===== config.mk =====
export PLATFORM = asap7
export DESIGN_NAME = fp8_mac_pipelined
export DESIGN_NICKNAME = d
export VERILOG_FILES = /design/src/rtl/fp8_pkg.sv /design/src/rtl/fp8_mul_stage3.sv /design/src/rtl/fp8_mac_pipelined.sv
export SDC_FILE = /design/constraint.sdc
export NUM_CORES = 1
export LEC_CHECK = 0
export BUFFER_PORTS_ARGS = -buffer_cell BUFx2_ASAP7_75t_R
export CORE_MARGIN = 1
export CORE_UTILIZATION = 64
export CORNER = TC
export DETAILED_ROUTE_END_ITERATION = 10
export PLACE_DENSITY = 0.95
export SLEW_MARGIN = 20
export SYNTH_ARGS = -nofsm -noshare
export SYNTH_HDL_FRONTEND = slang
export SYNTH_HIERARCHICAL = 1
export SYNTH_MINIMUM_KEEP_SIZE = 0
export SYNTH_SLANG_ARGS = --single-unit

===== constraint.sdc =====
# times in ps, capacitances in fF
create_clock -name clk96 -period 1160 [get_ports clk96]
set_input_delay 58 -clock clk96 [delete_from_list [all_inputs] [get_ports clk96]]
set_output_delay 58 -clock clk96 [all_outputs]
set_load 1 [all_outputs]

===== src/rtl/fp8_pkg.sv =====
// E4M3 FP8 shared types, constants and pack/unpack helpers.
// Used by the multiplier sub-block and the MAC top level.
package fp8_pkg;

    localparam int EXP_BIAS   = 7;
    localparam int EXP_W      = 4;
    localparam int MAN_W      = 3;
    localparam int MUL_STAGES = 3;
    localparam int ADD_STAGES = 3;

    localparam logic [7:0] FP8_MAX_POS = 8'h7F;
    localparam logic [7:0] FP8_ZERO    = 8'h00;

    typedef struct packed {
        logic             sign;
        logic [EXP_W-1:0] exp;
        logic [MAN_W:0]   sig;
    } fp8_unp_t;

    typedef struct packed {
        logic       sign;
        logic [6:0] exp;
        logic [7:0] prod;
    } mul_s2_t;

    typedef struct packed {
        logic       sign;
        logic [3:0] exp;
        logic [3:0] hi;
        logic [3:0] lo;
        logic [3:0] shift;
        logic       sub;
    } add_s1_t;

    typedef struct packed {
        logic       sign;
        logic [3:0] exp;
        logic [7:0] sum;
    } add_s2_t;

    function automatic fp8_unp_t fp8_unpack(input logic [7:0] x);
        fp8_unp_t u;
        u.sign = x[7];
        u.exp  = x[6:3];
        u.sig  = (x[6:3] == 4'd0) ? 4'd0 : {1'b1, x[2:0]};
        return u;
    endfunction

    // frac holds the bits below the leading one: mantissa, guard, sticky.
    function automatic logic [7:0] fp8_round_pack(
        input logic       sign,
        input logic [6:0] exp,
        input logic [6:0] frac
    );
        logic       rnd;
        logic [3:0] man;
        logic [6:0] e;
        logic [7:0] r;
        rnd = frac[3] & (frac[4] | (|frac[2:0]));
        man = {1'b0, frac[6:4]} + {3'b000, rnd};
        e   = exp + {6'd0, man[3]};
        if (exp[6] || exp == 7'd0) begin
            r = FP8_ZERO;
        end else if (e > 7'd15) begin
            r = {sign, FP8_MAX_POS[6:0]};
        end else begin
            r = {sign, e[3:0], man[2:0]};
        end
        return r;
    endfunction

endpackage


===== src/rtl/fp8_mul_stage3.sv =====
// Three-stage E4M3 multiplier: unpack, 4x4 product, normalise/round/pack.
// Zero or subnormal inputs give +0; overflow saturates.
module fp8_mul_stage3
    import fp8_pkg::*;
(
    input  logic       clk,
    input  logic       rst,
    input  logic [7:0] a,
    input  logic [7:0] b,
    output logic [7:0] p
);

    fp8_unp_t   ua_d, ua_q;
    fp8_unp_t   ub_d, ub_q;
    mul_s2_t    s2_d, s2_q;
    logic [7:0] p_d, p_q;
    logic [6:0] frac;

    always_comb begin
        ua_d = fp8_unpack(a);
        ub_d = fp8_unpack(b);

        s2_d.sign = ua_q.sign ^ ub_q.sign;
        s2_d.exp  = 7'(ua_q.exp) + 7'(ub_q.exp) - 7'(EXP_BIAS);
        s2_d.prod = 8'(ua_q.sig) * 8'(ub_q.sig);

        // product of two 1.xxx values lies in [1,4): shift by at most one
        frac = s2_q.prod[7] ? s2_q.prod[6:0]
                            : {s2_q.prod[5:0], 1'b0};
        p_d  = FP8_ZERO;
        if (s2_q.prod != 8'd0) begin
            p_d = fp8_round_pack(s2_q.sign,
                                 s2_q.exp + 7'(s2_q.prod[7]),
                                 frac);
        end
    end

    always_ff @(posedge clk or posedge rst) begin
        if (rst) begin
            ua_q <= '0;
            ub_q <= '0;
            s2_q <= '0;
            p_q  <= '0;
        end else begin
            ua_q <= ua_d;
            ub_q <= ub_d;
            s2_q <= s2_d;
            p_q  <= p_d;
        end
    end

    assign p = p_q;

endmodule


===== src/rtl/fp8_mac_pipelined.sv =====
// Pipelined E4M3 multiply-then-add: round(round(a*b) + c), 6-cycle latency.
// Multiplier sub-block feeds a 3-stage adder; c is delayed to stay aligned.
module fp8_mac_pipelined
    import fp8_pkg::*;
(
    input  logic       clk96,
    input  logic       rst96,
    input  logic       in_valid96,
    input  logic [7:0] a96,
    input  logic [7:0] b96,
    input  logic [7:0] c96,
    output logic [7:0] mult_result96,
    output logic [7:0] result96,
    output logic       out_valid96
);

    localparam int LAT = MUL_STAGES + ADD_STAGES;

    logic [MUL_STAGES-1:0][7:0] c_dly_d, c_dly_q;
    logic [LAT-1:0]             vld_d, vld_q;

    add_s1_t    s1_d, s1_q;
    add_s2_t    s2_d, s2_q;
    logic [7:0] res_d, res_q;

    fp8_unp_t   ux, uy, op_hi, op_lo;
    logic [3:0] diff;
    logic [14:0] sh;
    logic       sticky;
    logic [6:0] al;
    logic [7:0] hi_ext;
    logic [2:0] lead;
    logic [6:0] frac;
    logic [6:0] e_norm;

    fp8_mul_stage3 u_mul (
        .clk (clk96),
        .rst (rst96),
        .a   (a96),
        .b   (b96),
        .p   (mult_result96)
    );

    always_comb begin
        c_dly_d = {c_dly_q[MUL_STAGES-2:0], c96};
        vld_d   = {vld_q[LAT-2:0], in_valid96};
    end

    // stage 1: order operands by magnitude
    always_comb begin
        ux = fp8_unpack(mult_result96);
        uy = fp8_unpack(c_dly_q[MUL_STAGES-1]);
        if ({ux.exp, ux.sig} >= {uy.exp, uy.sig}) begin
            op_hi = ux;
            op_lo = uy;
        end else begin
            op_hi = uy;
            op_lo = ux;
        end
        diff       = op_hi.exp - op_lo.exp;
        s1_d.sign  = op_hi.sign;
        s1_d.exp   = op_hi.exp;
        s1_d.hi    = op_hi.sig;
        s1_d.lo    = op_lo.sig;
        s1_d.shift = (diff > 4'd8) ? 4'd8 : diff;
        s1_d.sub   = op_hi.sign ^ op_lo.sign;
    end

    // stage 2: align with guard/round/sticky, then add or subtract
    always_comb begin
        sh     = {s1_q.lo, 3'b000, 8'h00} >> s1_q.shift;
        sticky = |sh[7:0];
        al     = sh[14:8] | {6'd0, sticky};
        hi_ext = {1'b0, s1_q.hi, 3'b000};
        s2_d.sign = s1_q.sign;
        s2_d.exp  = s1_q.exp;
        s2_d.sum  = s1_q.sub ? hi_ext - {1'b0, al}
                             : hi_ext + {1'b0, al};
    end

    // stage 3: leading-one normalise, round, flush or saturate
    always_comb begin
        lead = 3'd0;
        for (int i = 0; i < 8; i++) begin
            if (s2_q.sum[i]) lead = 3'(i);
        end
        frac   = 7'(s2_q.sum << (3'd7 - lead));
        e_norm = 7'(s2_q.exp) + 7'(lead) - 7'd6;
        res_d  = FP8_ZERO;
        if (s2_q.sum != 8'd0) begin
            res_d = fp8_round_pack(s2_q.sign, e_norm, frac);
        end
    end

    always_ff @(posedge clk96 or posedge rst96) begin
        if (rst96) begin
            c_dly_q <= '0;
            vld_q   <= '0;
            s1_q    <= '0;
            s2_q    <= '0;
            res_q   <= '0;
        end else begin
            c_dly_q <= c_dly_d;
            vld_q   <= vld_d;
            s1_q    <= s1_d;
            s2_q    <= s2_d;
            res_q   <= res_d;
        end
    end

    assign result96    = res_q;
    assign out_valid96 = vld_q[LAT-1];

endmodule


# After elaboration in Yosys (flattened, before gate mapping)
# Index checks and enable logic that the tools add are counted.
[word_totals] register_bits=111 elab_cells=86
[classes] multipliers=1 n_shift=2 n_bitwise=7 n_lt_le_gt_ge=4 n_reduce_logical=13 n_mux=22 add_sub_neg=13
[ops] operator="$mux 8" n=5
[ops] operator="$mux 7" n=3
[ops] operator="$mux 4" n=5
[ops] operator="$mux 3" n=6
[ops] operator="$mux 9" n=2
[ops] operator="$logic_not 4->1" n=4
[ops] operator="$reduce_bool 8->1" n=2
[ops] operator="$shr 15x4->15" n=1
[ops] operator="$add 7x1->7" n=2
[ops] operator="$gt 7x4->1 const B" n=2
[ops] operator="$logic_not 7->1" n=2
[ops] operator="$add 3x1->4" n=2
[ops] operator="$add 7x7->8" n=1
[ops] operator="$ge 8x8->1" n=1
[ops] operator="$mul 4x4->8" n=1
[ops] operator="$reduce_or 8->1" n=1
[ops] operator="$shl 8x3->7" n=1
[ops] operator="$sub 7x7->8" n=1
[ops] operator="$add 6x2->7" n=1
[ops] operator="$or 7x1->7" n=1
[ops] operator="$sub 7x3->7 const B" n=1
[ops] operator="$reduce_or 3->1" n=2
[ops] operator="$sub 5x3->6 const B" n=1
[ops] operator="$add 4x3->5" n=1
[ops] operator="other kinds (9)" n=13

# Depth between registers and ports, before layout
# Gate-level depths: netlist of run 1.
[depth] word_depth=18 ltp_mapped=13 mapped_depth_nobuf=12

# By module
# The synthesis of run 1 kept the hierarchy.
[modules_own_cells] module="fp8_mac_pipelined" cells_per_inst=388 seq_area_each_um2=26.157 n_inst=1 area_per_inst_um2=57.970
[modules_own_cells] module="fp8_mul_stage3" cells_per_inst=204 seq_area_each_um2=15.542 n_inst=1 area_per_inst_um2=32.105

# Worst setup path after synthesis of run 1
# No wires, ideal clock.
[synth_timing] kind="flip-flop to flip-flop" from="register, netlist name s2_q[6]" to="register res_q[3] (netlist: result96[3])" period_less_slack_ps=451.2 stages_incl_launch_ff=13 path_slack_ps=708.8 t_arrival_ps=442.4 path_cell_list="DFFASRHQNx1 -> INVx1 -> NAND2x1 -> OAI21x1 -> NOR2x1 -> NAND2x1 -> FAx1 -> NAND2x1 -> AOI211x1 -> OA211x2 -> AO221x1 -> BUFx6f -> OA31x2"
[synth_lines] item="end signal: assignment" line_no="fp8_mac_pipelined.sv:107" source="res_q <= res_d;"
[synth_lines] item="end: declaration" line_no="fp8_mac_pipelined.sv:24" source="logic [7:0] res_d, res_q;"

==> flow_summary.ini, run 1 <==
[cts]
cts_tree = built
insertion_delay_ps = 69
cts_buffers = 9
cts_max_level = 3
cts_root_buf = BUFx4
cts_sinks = 110
postCtsResizedCells = 0
clk_pin_slew_ps = 32
clk_path_buf_depth = 2

[detailed_routing]
via_per_inst = 6.80
drc = 0
dr.first_iter.drc_count = 185
vias = 5912
detail-route-antenna-nets = 0
routedWlPerCell_um = 1.82
drt-total-wl_mm = 1.58
drt_first_pass_iters = 4

[floorplan]
rows = 43
die_h_um = 13.9
core_region_area_um2 = 137
die_w_um = 13.9
initial_utilization = 0.656
fp.dieArea_um2 = 192
io_pins = 44

[critical_path]
cp-start-kind = flip-flop
path_class = reg -> reg
path_cells = NAND2x1, OAI21x1, NOR2x1, NAND2x1, FAx1, NAND2x1, AOI211x1, OA211x2, AO221x1, OA31x2
crit_fanout = 9
cp_slowest_cell = DFFASRHQNx1
r2r_slack_ps = 641
crit_arrival_ps = 581
cp_common_cell = NAND2x1
worstSetupEndpointType = flip-flop
critPathRequiredTime_ps = 1223
cpPeakStageDelay_ps = 92

[logic_synthesis]
synthArstFlopShare = 1.00
synth_area_leaders = DFFASRHQNx1 (46%), XNOR2x2 (5.3%), INVx1 (4.8%)
ys_top_cells_by_count = DFFASRHQNx1 (110), INVx1 (99), AND2x2 (35), AO21x1 (32), XNOR2x2 (30)
avgSynthCellArea_um2 = 0.152
synth_seq_cells = 110
synthCells = 592
yosys_warnings = 33
synth_top_cell_area_share = 0.463
yosysUniqueCellTypes = 41
synth_top_cell_by_area = DFFASRHQNx1
syn-cell-area_um2 = 90.1
synth.most_common_cell = DFFASRHQNx1
yosys_most_used_dff = DFFASRHQNx1
seq_area_frac_synth = 0.463

[global_route]
grt_pass1_wl_mm = 2.44
grt_use_total = 0.0954
grt_pass1_vias = 5551
gr-total-overflow = 0
grt_start_max_net_pins = 70

[layout]
num-fill-cells = 562
syn_to_final_growth_pct = 15.3
diodes = 0
drive_gt1_frac = 0.360
multi_input_comb_area_um2 = 42.1
final-seq-area_um2 = 41.7
nets = 812

[sta]
layout_setup_ws_ps = 641
finalSetupViolations = 0
drv_slew = 0
fin_crit_sh = 0.447
clock.fmax_ghz = 1.93
setup_tns_ps = 0
worst_pin_slew_ps = 246
slew_headroom = 0.232
hold_violations = 0
rsz0062_at_grt = false
min_period_ps = 519
fin_skew_ps = 6.00

[run]
maxCapViolCount = 0

[run_status]
status = finished, final reports clean

[pwr]
leakagePower_nw = 63.1
peakVddDrop_mv = 1.99
power_density_nw_per_um2 = 5380

[placement]
place_congestion = 0.557
dp_hpwl_mm = 1.07
portBuffers = 43
preCtsSetupSlack_ps = 654

[min_path]
hp-class = in -> reg
==> cell families after synthesis <==
logic type | Yosys count | synth area share
other cells | 2 | 0.000971
flops | 110 | 0.463
compound gates | 132 | 0.183
buf+inv | 118 | 0.0685
fa+ha+maj | 19 | 0.0333
xor+xnor | 49 | 0.0876
simple gates | 162 | 0.164
==> layout by cell type, fill, tap and decap left out, drive strengths merged, types with 8 or more instances in the layout <==
cell / instances
OA211: 19
AND4: 9
NAND2: 26
AND3: 23
NOR2: 28
TIEHI: 110
AO21: 33
AND2: 35
MAJ: 12
OR2: 12
DFFASRHQN: 110
XOR2: 17
OA21: 28
OR3: 16
BUF: 97
AOI21: 8
OA31: 8
INV: 103
XNOR2: 32
OR4: 8
==> cell type report <==
cell class,count,area share
clock buffers,11,0.0125
flip-flops and latches,110,0.401
inverters,99,0.0418
repair buffers,86,0.0606
tie cells,110,0.0463
multi-input cells,362,0.405
well taps,86,0.0241
clock inverters,5,0.00772
==> registers in the layout, summed over array words and instances (netlist names) <==
signal      flops
s2_q           13
vld_q           6
c_dly_q         8
u_mul/ub_q      9
u_mul/s2_q     15
s1_q           14
c_dly_d        16
u_mul/p         8
u_mul/ua_q      9
hi_ext          4
result96        8
==> routing by layer <==
metal	vias to the layer above	GRT usage	wire [µm]
M1	2201	-	-
M2	3279	0.175	462
M3	387	0.233	934
M4	45	0.0273	151
M5	0	0.0250	31
M6	0	0	0
M7	-	0	0
==> metrics by stage <==
stage                     instance area, µm²  hold slack [ps]   util  power (mW)  instances
after detailed placement                98.8             46.9  0.720       0.493        812
after global routing                     104           -0.827  0.757       0.576        869
final                                    104             3.94  0.757       0.559        869
after floorplan                         94.8             46.6      -       0.461        700
after global placement                  98.8             46.7  0.720       0.483        812
after CTS                                102            0.320  0.745       0.555        847
==> final timing paths <==
kind	startpoint	end	depth (start not counted)
max	s2_q[7]$_DFF_PP0_	result96[4]$_DFF_PP0_	10
min	a96[0]	u_mul/ua_q[0]$_DFF_PP0_	2
max reg2reg	s2_q[7]$_DFF_PP0_	result96[4]$_DFF_PP0_	10
min reg2reg	s1_q[15]$_DFF_PP0_	s2_q[10]$_DFF_PP0_	1
max in group asynchronous	rst96	s1_q[6]$_DFF_PP0_	3
min in group asynchronous	rst96	u_mul/ub_q[3]$_DFF_PP0_	3
==> critical path, delay by kind of cell, from the launching register on <==
family,cells,cell delay [ps]
and+or+nand+nor,4,131
DFF,1,92
AOI/OAI and AO/OA,5,201
adders and majority gates,1,85
==> where the power goes <==
group	internal, mW	leakage (nW)	switching (mW)
combinational	0.173	40.8	0.152
clock	0.0238	2.38	0.0399
sequential	0.139	19.8	0.0308
total	0.336	63.1	0.223
==> timing repair <==
item	4_1_cts	5_1_grt
endpoints found under the hold margin	19	22
setup buffers	0	0
hold buffers	19	22
No activity file was read; power rests on OpenSTA's default activity.
==> run 2: changes to the inputs <==
--- a/config.mk
+++ b/config.mk
@@ -7,10 +7,10 @@
 export LEC_CHECK = 0
 export BUFFER_PORTS_ARGS = -buffer_cell BUFx2_ASAP7_75t_R
 export CORE_MARGIN = 1
-export CORE_UTILIZATION = 64
+export CORE_UTILIZATION = 61
 export CORNER = TC
 export DETAILED_ROUTE_END_ITERATION = 10
-export PLACE_DENSITY = 0.95
+export PLACE_DENSITY = 0.92
 export SLEW_MARGIN = 20
 export SYNTH_ARGS = -nofsm -noshare
 export SYNTH_HDL_FRONTEND = slang
==> constraint.sdc (replaced) <==
# times in ps, capacitances in fF
create_clock -name clk96 -period 515 [get_ports clk96]
set_input_delay 25.75 -clock clk96 [delete_from_list [all_inputs] [get_ports clk96]]
set_output_delay 25.75 -clock clk96 [all_outputs]
set_load 1 [all_outputs]
==> run 2 against run 1 <==
  * Sequential power grew 120%
  * Final area is 2.0% higher
  * Critical path depth unchanged
  * Sequential share of layout area decreased by 0.80 points
  * Critical endpoint is now result96[5]$_DFF_PP0_
==> flow_summary.ini, run 2 (synthesis results as in run 1) <==
[floorplan]
fp.dieArea_um2 = 200
rows = 44
initial_utilization = 0.627
io_pins = 44
core_region_area_um2 = 144
die_h_um = 14.2
die_w_um = 14.2

[layout]
final_cell_mix = BUFx2 (117), DFFASRHQNx1 (110), TIEHIx1 (110), INVx1 (98), AND2x2 (35)
layout.cells.non_filler = 905
drive_gt1_frac = 0.387
num-fill-cells = 620
nets = 846
largest_reg_flops = 16
final-seq-area_um2 = 41.7
layout_commonest_cell = BUFx2
syn_to_final_growth_pct = 17.7
diodes = 0
fin_util = 0.738
multi_input_comb_area_um2 = 42.1

[pwr]
peakVddDrop_mv = 3.70
p_total_mw = 1.25
leakagePower_nw = 65.1
power_density_nw_per_um2 = 11800

[critical_path]
crit_fanout = 8
critPathRequiredTime_ps = 577
path_class = reg -> reg
crit_arrival_ps = 553
cp-start-kind = flip-flop
worstSetupEndpointType = flip-flop

[placement]
portBuffers = 43
place_congestion = 0.575
dp_hpwl_mm = 1.09
place_inst = 819

[sta]
worst_pin_slew_ps = 141
min_period_ps = 491
rsz0062_at_grt = false
setup_tns_ps = 0
finalSetupViolations = 0
hold_violations = 0
clock.fmax_ghz = 2.04
fin_skew_ps = 5.21
drv_slew = 0
fin_crit_sh = 0.954
slew_headroom = 0.561

[cts]
clk_path_buf_depth = 2
cts_buffers = 9
cts_tree = built
insertion_delay_ps = 67
cts_sinks = 110
ctsHoldBuffers = 70
cts_root_buf = BUFx4
clk_pin_slew_ps = 28
cts_setup_buffers = 0
postCtsResizedCells = 0
cts_max_level = 3

[detailed_routing]
vias = 5866
dr.first_iter.drc_count = 217
detail-route-antenna-nets = 0
drc = 0
drt-total-wl_mm = 1.45
routedWlPerCell_um = 1.61
drt_first_pass_iters = 5
via_per_inst = 6.48

[global_route]
grt_start_max_net_pins = 42
grt_use_total = 0.0962
grt_pass1_wl_mm = 2.50
grt_pass1_vias = 5764
gr-total-overflow = 0

[run]
maxCapViolCount = 0

[min_path]
hp-class = in -> async

[run_status]
status = finished, final reports clean
-- run 2: worst paths after layout --
kind                                       startpoint                    end  slack [ps]  cells after the start
worst max-delay path                s2_q[7]$_DFF_PP0_  result96[5]$_DFF_PP0_          24                     10
worst min-delay path                            rst96  c_dly_d[23]$_DFF_PP0_           6                      3
worst max register to register      s2_q[7]$_DFF_PP0_  result96[5]$_DFF_PP0_          24                     10
worst min register to register  c_dly_d[23]$_DFF_PP0_  c_dly_q[23]$_DFF_PP0_          42                      1
max in group asynchronous                       rst96  c_dly_q[19]$_DFF_PP0_         389                      4
min in group clk96                             c96[3]  c_dly_d[11]$_DFF_PP0_           7                      4
-- run 2: area by class of cell --
type / count / share of cell area
tie: 110 / 0.0454
sequential: 110 / 0.393
clock buffer: 14 / 0.0131
inverter: 99 / 0.0410
clock inverter: 2 / 0.00193
multi-input combinational: 362 / 0.397
tap: 88 / 0.0242
timing repair buffer: 120 / 0.0835
-- run 2: report_power, final --
| part | switching, mW | internal, mW | total [mW] |
|---|---|---|---|
| logic | 0.345 | 0.395 | 0.740 |
| registers | 0.0672 | 0.314 | 0.381 |
| clock network | 0.0777 | 0.0481 | 0.126 |
-- run 2: metrics by stage --
stage	worst slack, ps	instance area, µm²	hold WS [ps]
2_1_floorplan	63.8	94.8	15.4
6_report	23.9	106	6.33
3_3_place_gp	52.1	99.3	31.2
5_1_grt	7.59	106	0.638
3_5_place_dp	31.2	99.3	31.3
4_1_cts	27.2	106	4.73
-- run 2: metal layers --
| layer | up-vias | track usage | wire (µm) |
|---|---|---|---|
| M5 | 0 | 0.0292 | 42 |
| M6 | 0 | 0 | 0 |
| M2 | 3226 | 0.167 | 403 |
| M4 | 54 | 0.0228 | 118 |
| M3 | 317 | 0.242 | 889 |
| M1 | 2269 | - | - |
| M7 | - | 0 | 0 |
-- run 2: worst max-delay path, stage by stage, from the launching register on --
cell and delay (ps):
DFFASRHQNx1 91, AND2x2 41, OA21x2 26, XNOR2x2 38, NAND2x1 16, FAx1 82, NAND2x1 34, AOI211x1 25
OA211x2 51, AO221x1 49, OA31x2 32
==> run 3: changes to the inputs <==
--- a/config.mk
+++ b/config.mk
@@ -5,6 +5,7 @@
 export SDC_FILE = /design/constraint.sdc
 export NUM_CORES = 1
 export LEC_CHECK = 0
+export ABC_AREA = 1
 export BUFFER_PORTS_ARGS = -buffer_cell BUFx2_ASAP7_75t_R
 export CORE_MARGIN = 1
 export CORE_UTILIZATION = 61
==> run 3 against run 2 <==
  * Total power shrank 0.52%
  * Critical endpoint is now s1_q[2]$_DFF_PP0_
  * Sequential share of layout area is 0.74 points lower
  * Non-clock buffer count rose by 7
  * Synthesized cell count up 5.4%
  * Count of clock-buffer cells in the layout is 3 lower
  * Flip-flop and latch count stayed put
  * Core utilization increased by 1.1 points
==> flow_summary.ini, run 3 <==
[pwr]
internal_power_mw = 0.683
pwr-share-comb = 0.593
swShare = 0.449
p_switching_mw = 0.556
power_density_nw_per_um2 = 11500
leakagePower_nw = 65.8
p_total_mw = 1.24
p_seq_frac = 0.296
clkPwrFrac = 0.112
peakVddDrop_mv = 3.67

[floorplan]
die_h_um = 14.2
initial_utilization = 0.630
io_pins = 44
core_region_area_um2 = 144
rows = 44
fp.dieArea_um2 = 202
die_w_um = 14.2

[global_route]
grt_use_total = 0.0956
grt_pass1_vias = 5671
grtUsagem2 = 0.148
grt_pass1_wl_mm = 2.47
use_m4 = 0.0305
grt.busiest_layer = M3
use_m3 = 0.252
gr-total-overflow = 0
grt_start_max_net_pins = 42

[placement]
place_congestion = 0.604
preCtsSetupSlack_ps = 67.2
dp_hpwl_mm = 1.08
portBuffers = 43

[layout]
syn_to_final_growth_pct = 18.8
layout_commonest_cell = BUFx2
drive_gt1_frac = 0.321
final-seq-area_um2 = 41.7
final_cell_mix = BUFx2 (125), INVx1 (115), DFFASRHQNx1 (110), TIEHIx1 (110), NAND2x1 (48)
num-fill-cells = 590
nets = 887
diodes = 0
largest_reg_flops = 16
multi_input_comb_area_um2 = 41.1

[min_path]
hp-class = in -> reg
hold_path_depth = 4
hp-start = a96[1]
min_to = u_mul/ua_q[1]$_DFF_PP0_

[critical_path]
cp.buffers_inverters = 5
cpPeakStageDelay_ps = 62
path_class = reg -> reg
r2r_cells = 13
crit_start = u_mul/p[6]$_DFF_PP0_
crit_fanout = 11
r2r-start = u_mul/p[6]$_DFF_PP0_
path_delay_family = compound AO/OA/AOI/OAI gates
crit_arrival_ps = 504
worstSetupEndpointType = flip-flop
worstReg2RegEnd = s1_q[2]$_DFF_PP0_
cp-start-kind = flip-flop
r2r_slack_ps = 61
cp_slowest_cell = AND4x1
path_cells = INVx1, INVx1, AND4x1, AOI21x1, INVx2, OAI21x1, AOI21x1, INVx2, AOI21x1, INVx2, NAND3x1, AOI21x1, AOI21x1
cp_common_cell = AOI21x1
critPathRequiredTime_ps = 564

[detailed_routing]
via_per_inst = 6.05
routedWlPerCell_um = 1.62
vias = 5722
drt-total-wl_mm = 1.54
drt_first_pass_iters = 4
detail-route-antenna-nets = 0
drc = 0
dr.first_iter.drc_count = 139

[sta]
slew_headroom = 0.536
hold_violations = 0
layout_setup_ws_ps = 60.7
min_period_ps = 454
finalSetupViolations = 0
rsz0062_at_grt = false
drv_slew = 0
fin_skew_ps = 6.10
worst_pin_slew_ps = 149
setup_tns_ps = 0
fin_crit_sh = 0.882
clock.fmax_ghz = 2.20
timing.hold.ws_ps = 3.56

[cts]
cts_sinks = 110
clk_pin_slew_ps = 34
cts_root_buf = BUFx4
cts_setup_buffers = 0
insertion_delay_ps = 69
cts_tree = built
cts_buffers = 9
cts_max_level = 3
clk_path_buf_depth = 2

[logic_synthesis]
synthArstFlopShare = 1.00
synth_top_cell_by_area = DFFASRHQNx1
yosysUniqueCellTypes = 43
synth.most_common_cell = INVx1
seq_area_frac_synth = 0.459
avgSynthCellArea_um2 = 0.146
ys_top_cells_by_count = INVx1 (116), DFFASRHQNx1 (110), NAND2x1 (48), NOR2x1 (46), OAI21x1 (42)
syn-cell-area_um2 = 90.9
synth_seq_cells = 110
synthCells = 624
yosys_warnings = 33
synth_area_leaders = DFFASRHQNx1 (46%), INVx1 (5.6%), OAI21x1 (5.4%)
yosys_most_used_dff = DFFASRHQNx1
synth_top_cell_area_share = 0.459

[run_status]
status = finished, final reports clean

[run]
maxCapViolCount = 0
[run 3: cell count changes in the layout (fill, tap and decap cells not counted), moves of 15 or more]
cell,previous run,this run
INVx1,98,115
NOR2x1,28,46
OA211x2,19,3
AOI21x1,8,41
OA21x2,28,8
OAI21x1,7,42
NAND2x1,25,48
XNOR2x2,30,12
AND3x1,23,8
[run 3: stage by stage]
step	util	cells	cell area [µm²]
5_1_grt	0.748	946	108
6_report	0.748	946	108
4_1_cts	0.743	936	107
2_1_floorplan	-	732	95.7
3_3_place_gp	0.691	849	99.7
3_5_place_dp	0.691	849	99.7
[run 3: layout make-up]
type	instances	share of cell area
clock buffers	11	0.0111
clock inverters	5	0.0108
inverters	132	0.0572
multi-input cells	363	0.380
flip-flops and latches	110	0.386
well taps	88	0.0238
tie cells	110	0.0445
repair buffers	127	0.0861
[run 3: routing by layer]
layer | part of all wire | routed length (µm)
M3 | 0.65 | 998
M6 | 0 | 0
M4 | 0.061 | 94
M7 | 0 | 0
M2 | 0.26 | 403
M5 | 0.026 | 40
[run 3: timing repair]
action | CTS | global route
resized for setup | 0 | 0
hold buffers | 71 | 10
hold endpoints to repair | 99 | 10
[run 3: logic make-up after synthesis]
kind of cell | Yosys count | share of synthesized area
fa+ha+maj | 11 | 0.0215
other cells | 2 | 0.000962
simple gates | 188 | 0.204
flops | 110 | 0.459
buf+inv | 149 | 0.0887
xor+xnor | 43 | 0.0762
compound gates | 121 | 0.151
[run 3: worst max-delay path by stage]
| stage | end | slack, ps | depth (start not counted) |
|---|---|---|---|
| after floorplan | result96[0]$_DFF_PP0_ | 72 | 13 |
| after global placement | s1_q[2]$_DFF_PP0_ | 81 | 13 |
| after detailed placement | s1_q[2]$_DFF_PP0_ | 67 | 13 |
| after CTS | s1_q[2]$_DFF_PP0_ | 66 | 13 |
| after global routing | s1_q[2]$_DFF_PP0_ | 45 | 13 |
| final | s1_q[2]$_DFF_PP0_ | 61 | 13 |
[run 3: power by group through the flow]
stage	combinational, mW	sequential [mW]	clock (mW)
floorplan	0.675	0.357	0
global placement	0.702	0.372	0
detailed placement	0.720	0.374	0
CTS	0.731	0.367	0.137
global route	0.769	0.371	0.145
finish	0.735	0.367	0.138
[run 3: worst reg2reg max path: stages, from the launching register on]
cell and delay, ps:
DFFASRHQNx1 60, INVx1 20, INVx1 20, AND4x1 62
AOI21x1 32, INVx2 13, OAI21x1 11, AOI21x1 57
INVx2 52, AOI21x1 30, INVx2 15, NAND3x1 19
AOI21x1 28, AOI21x1 19
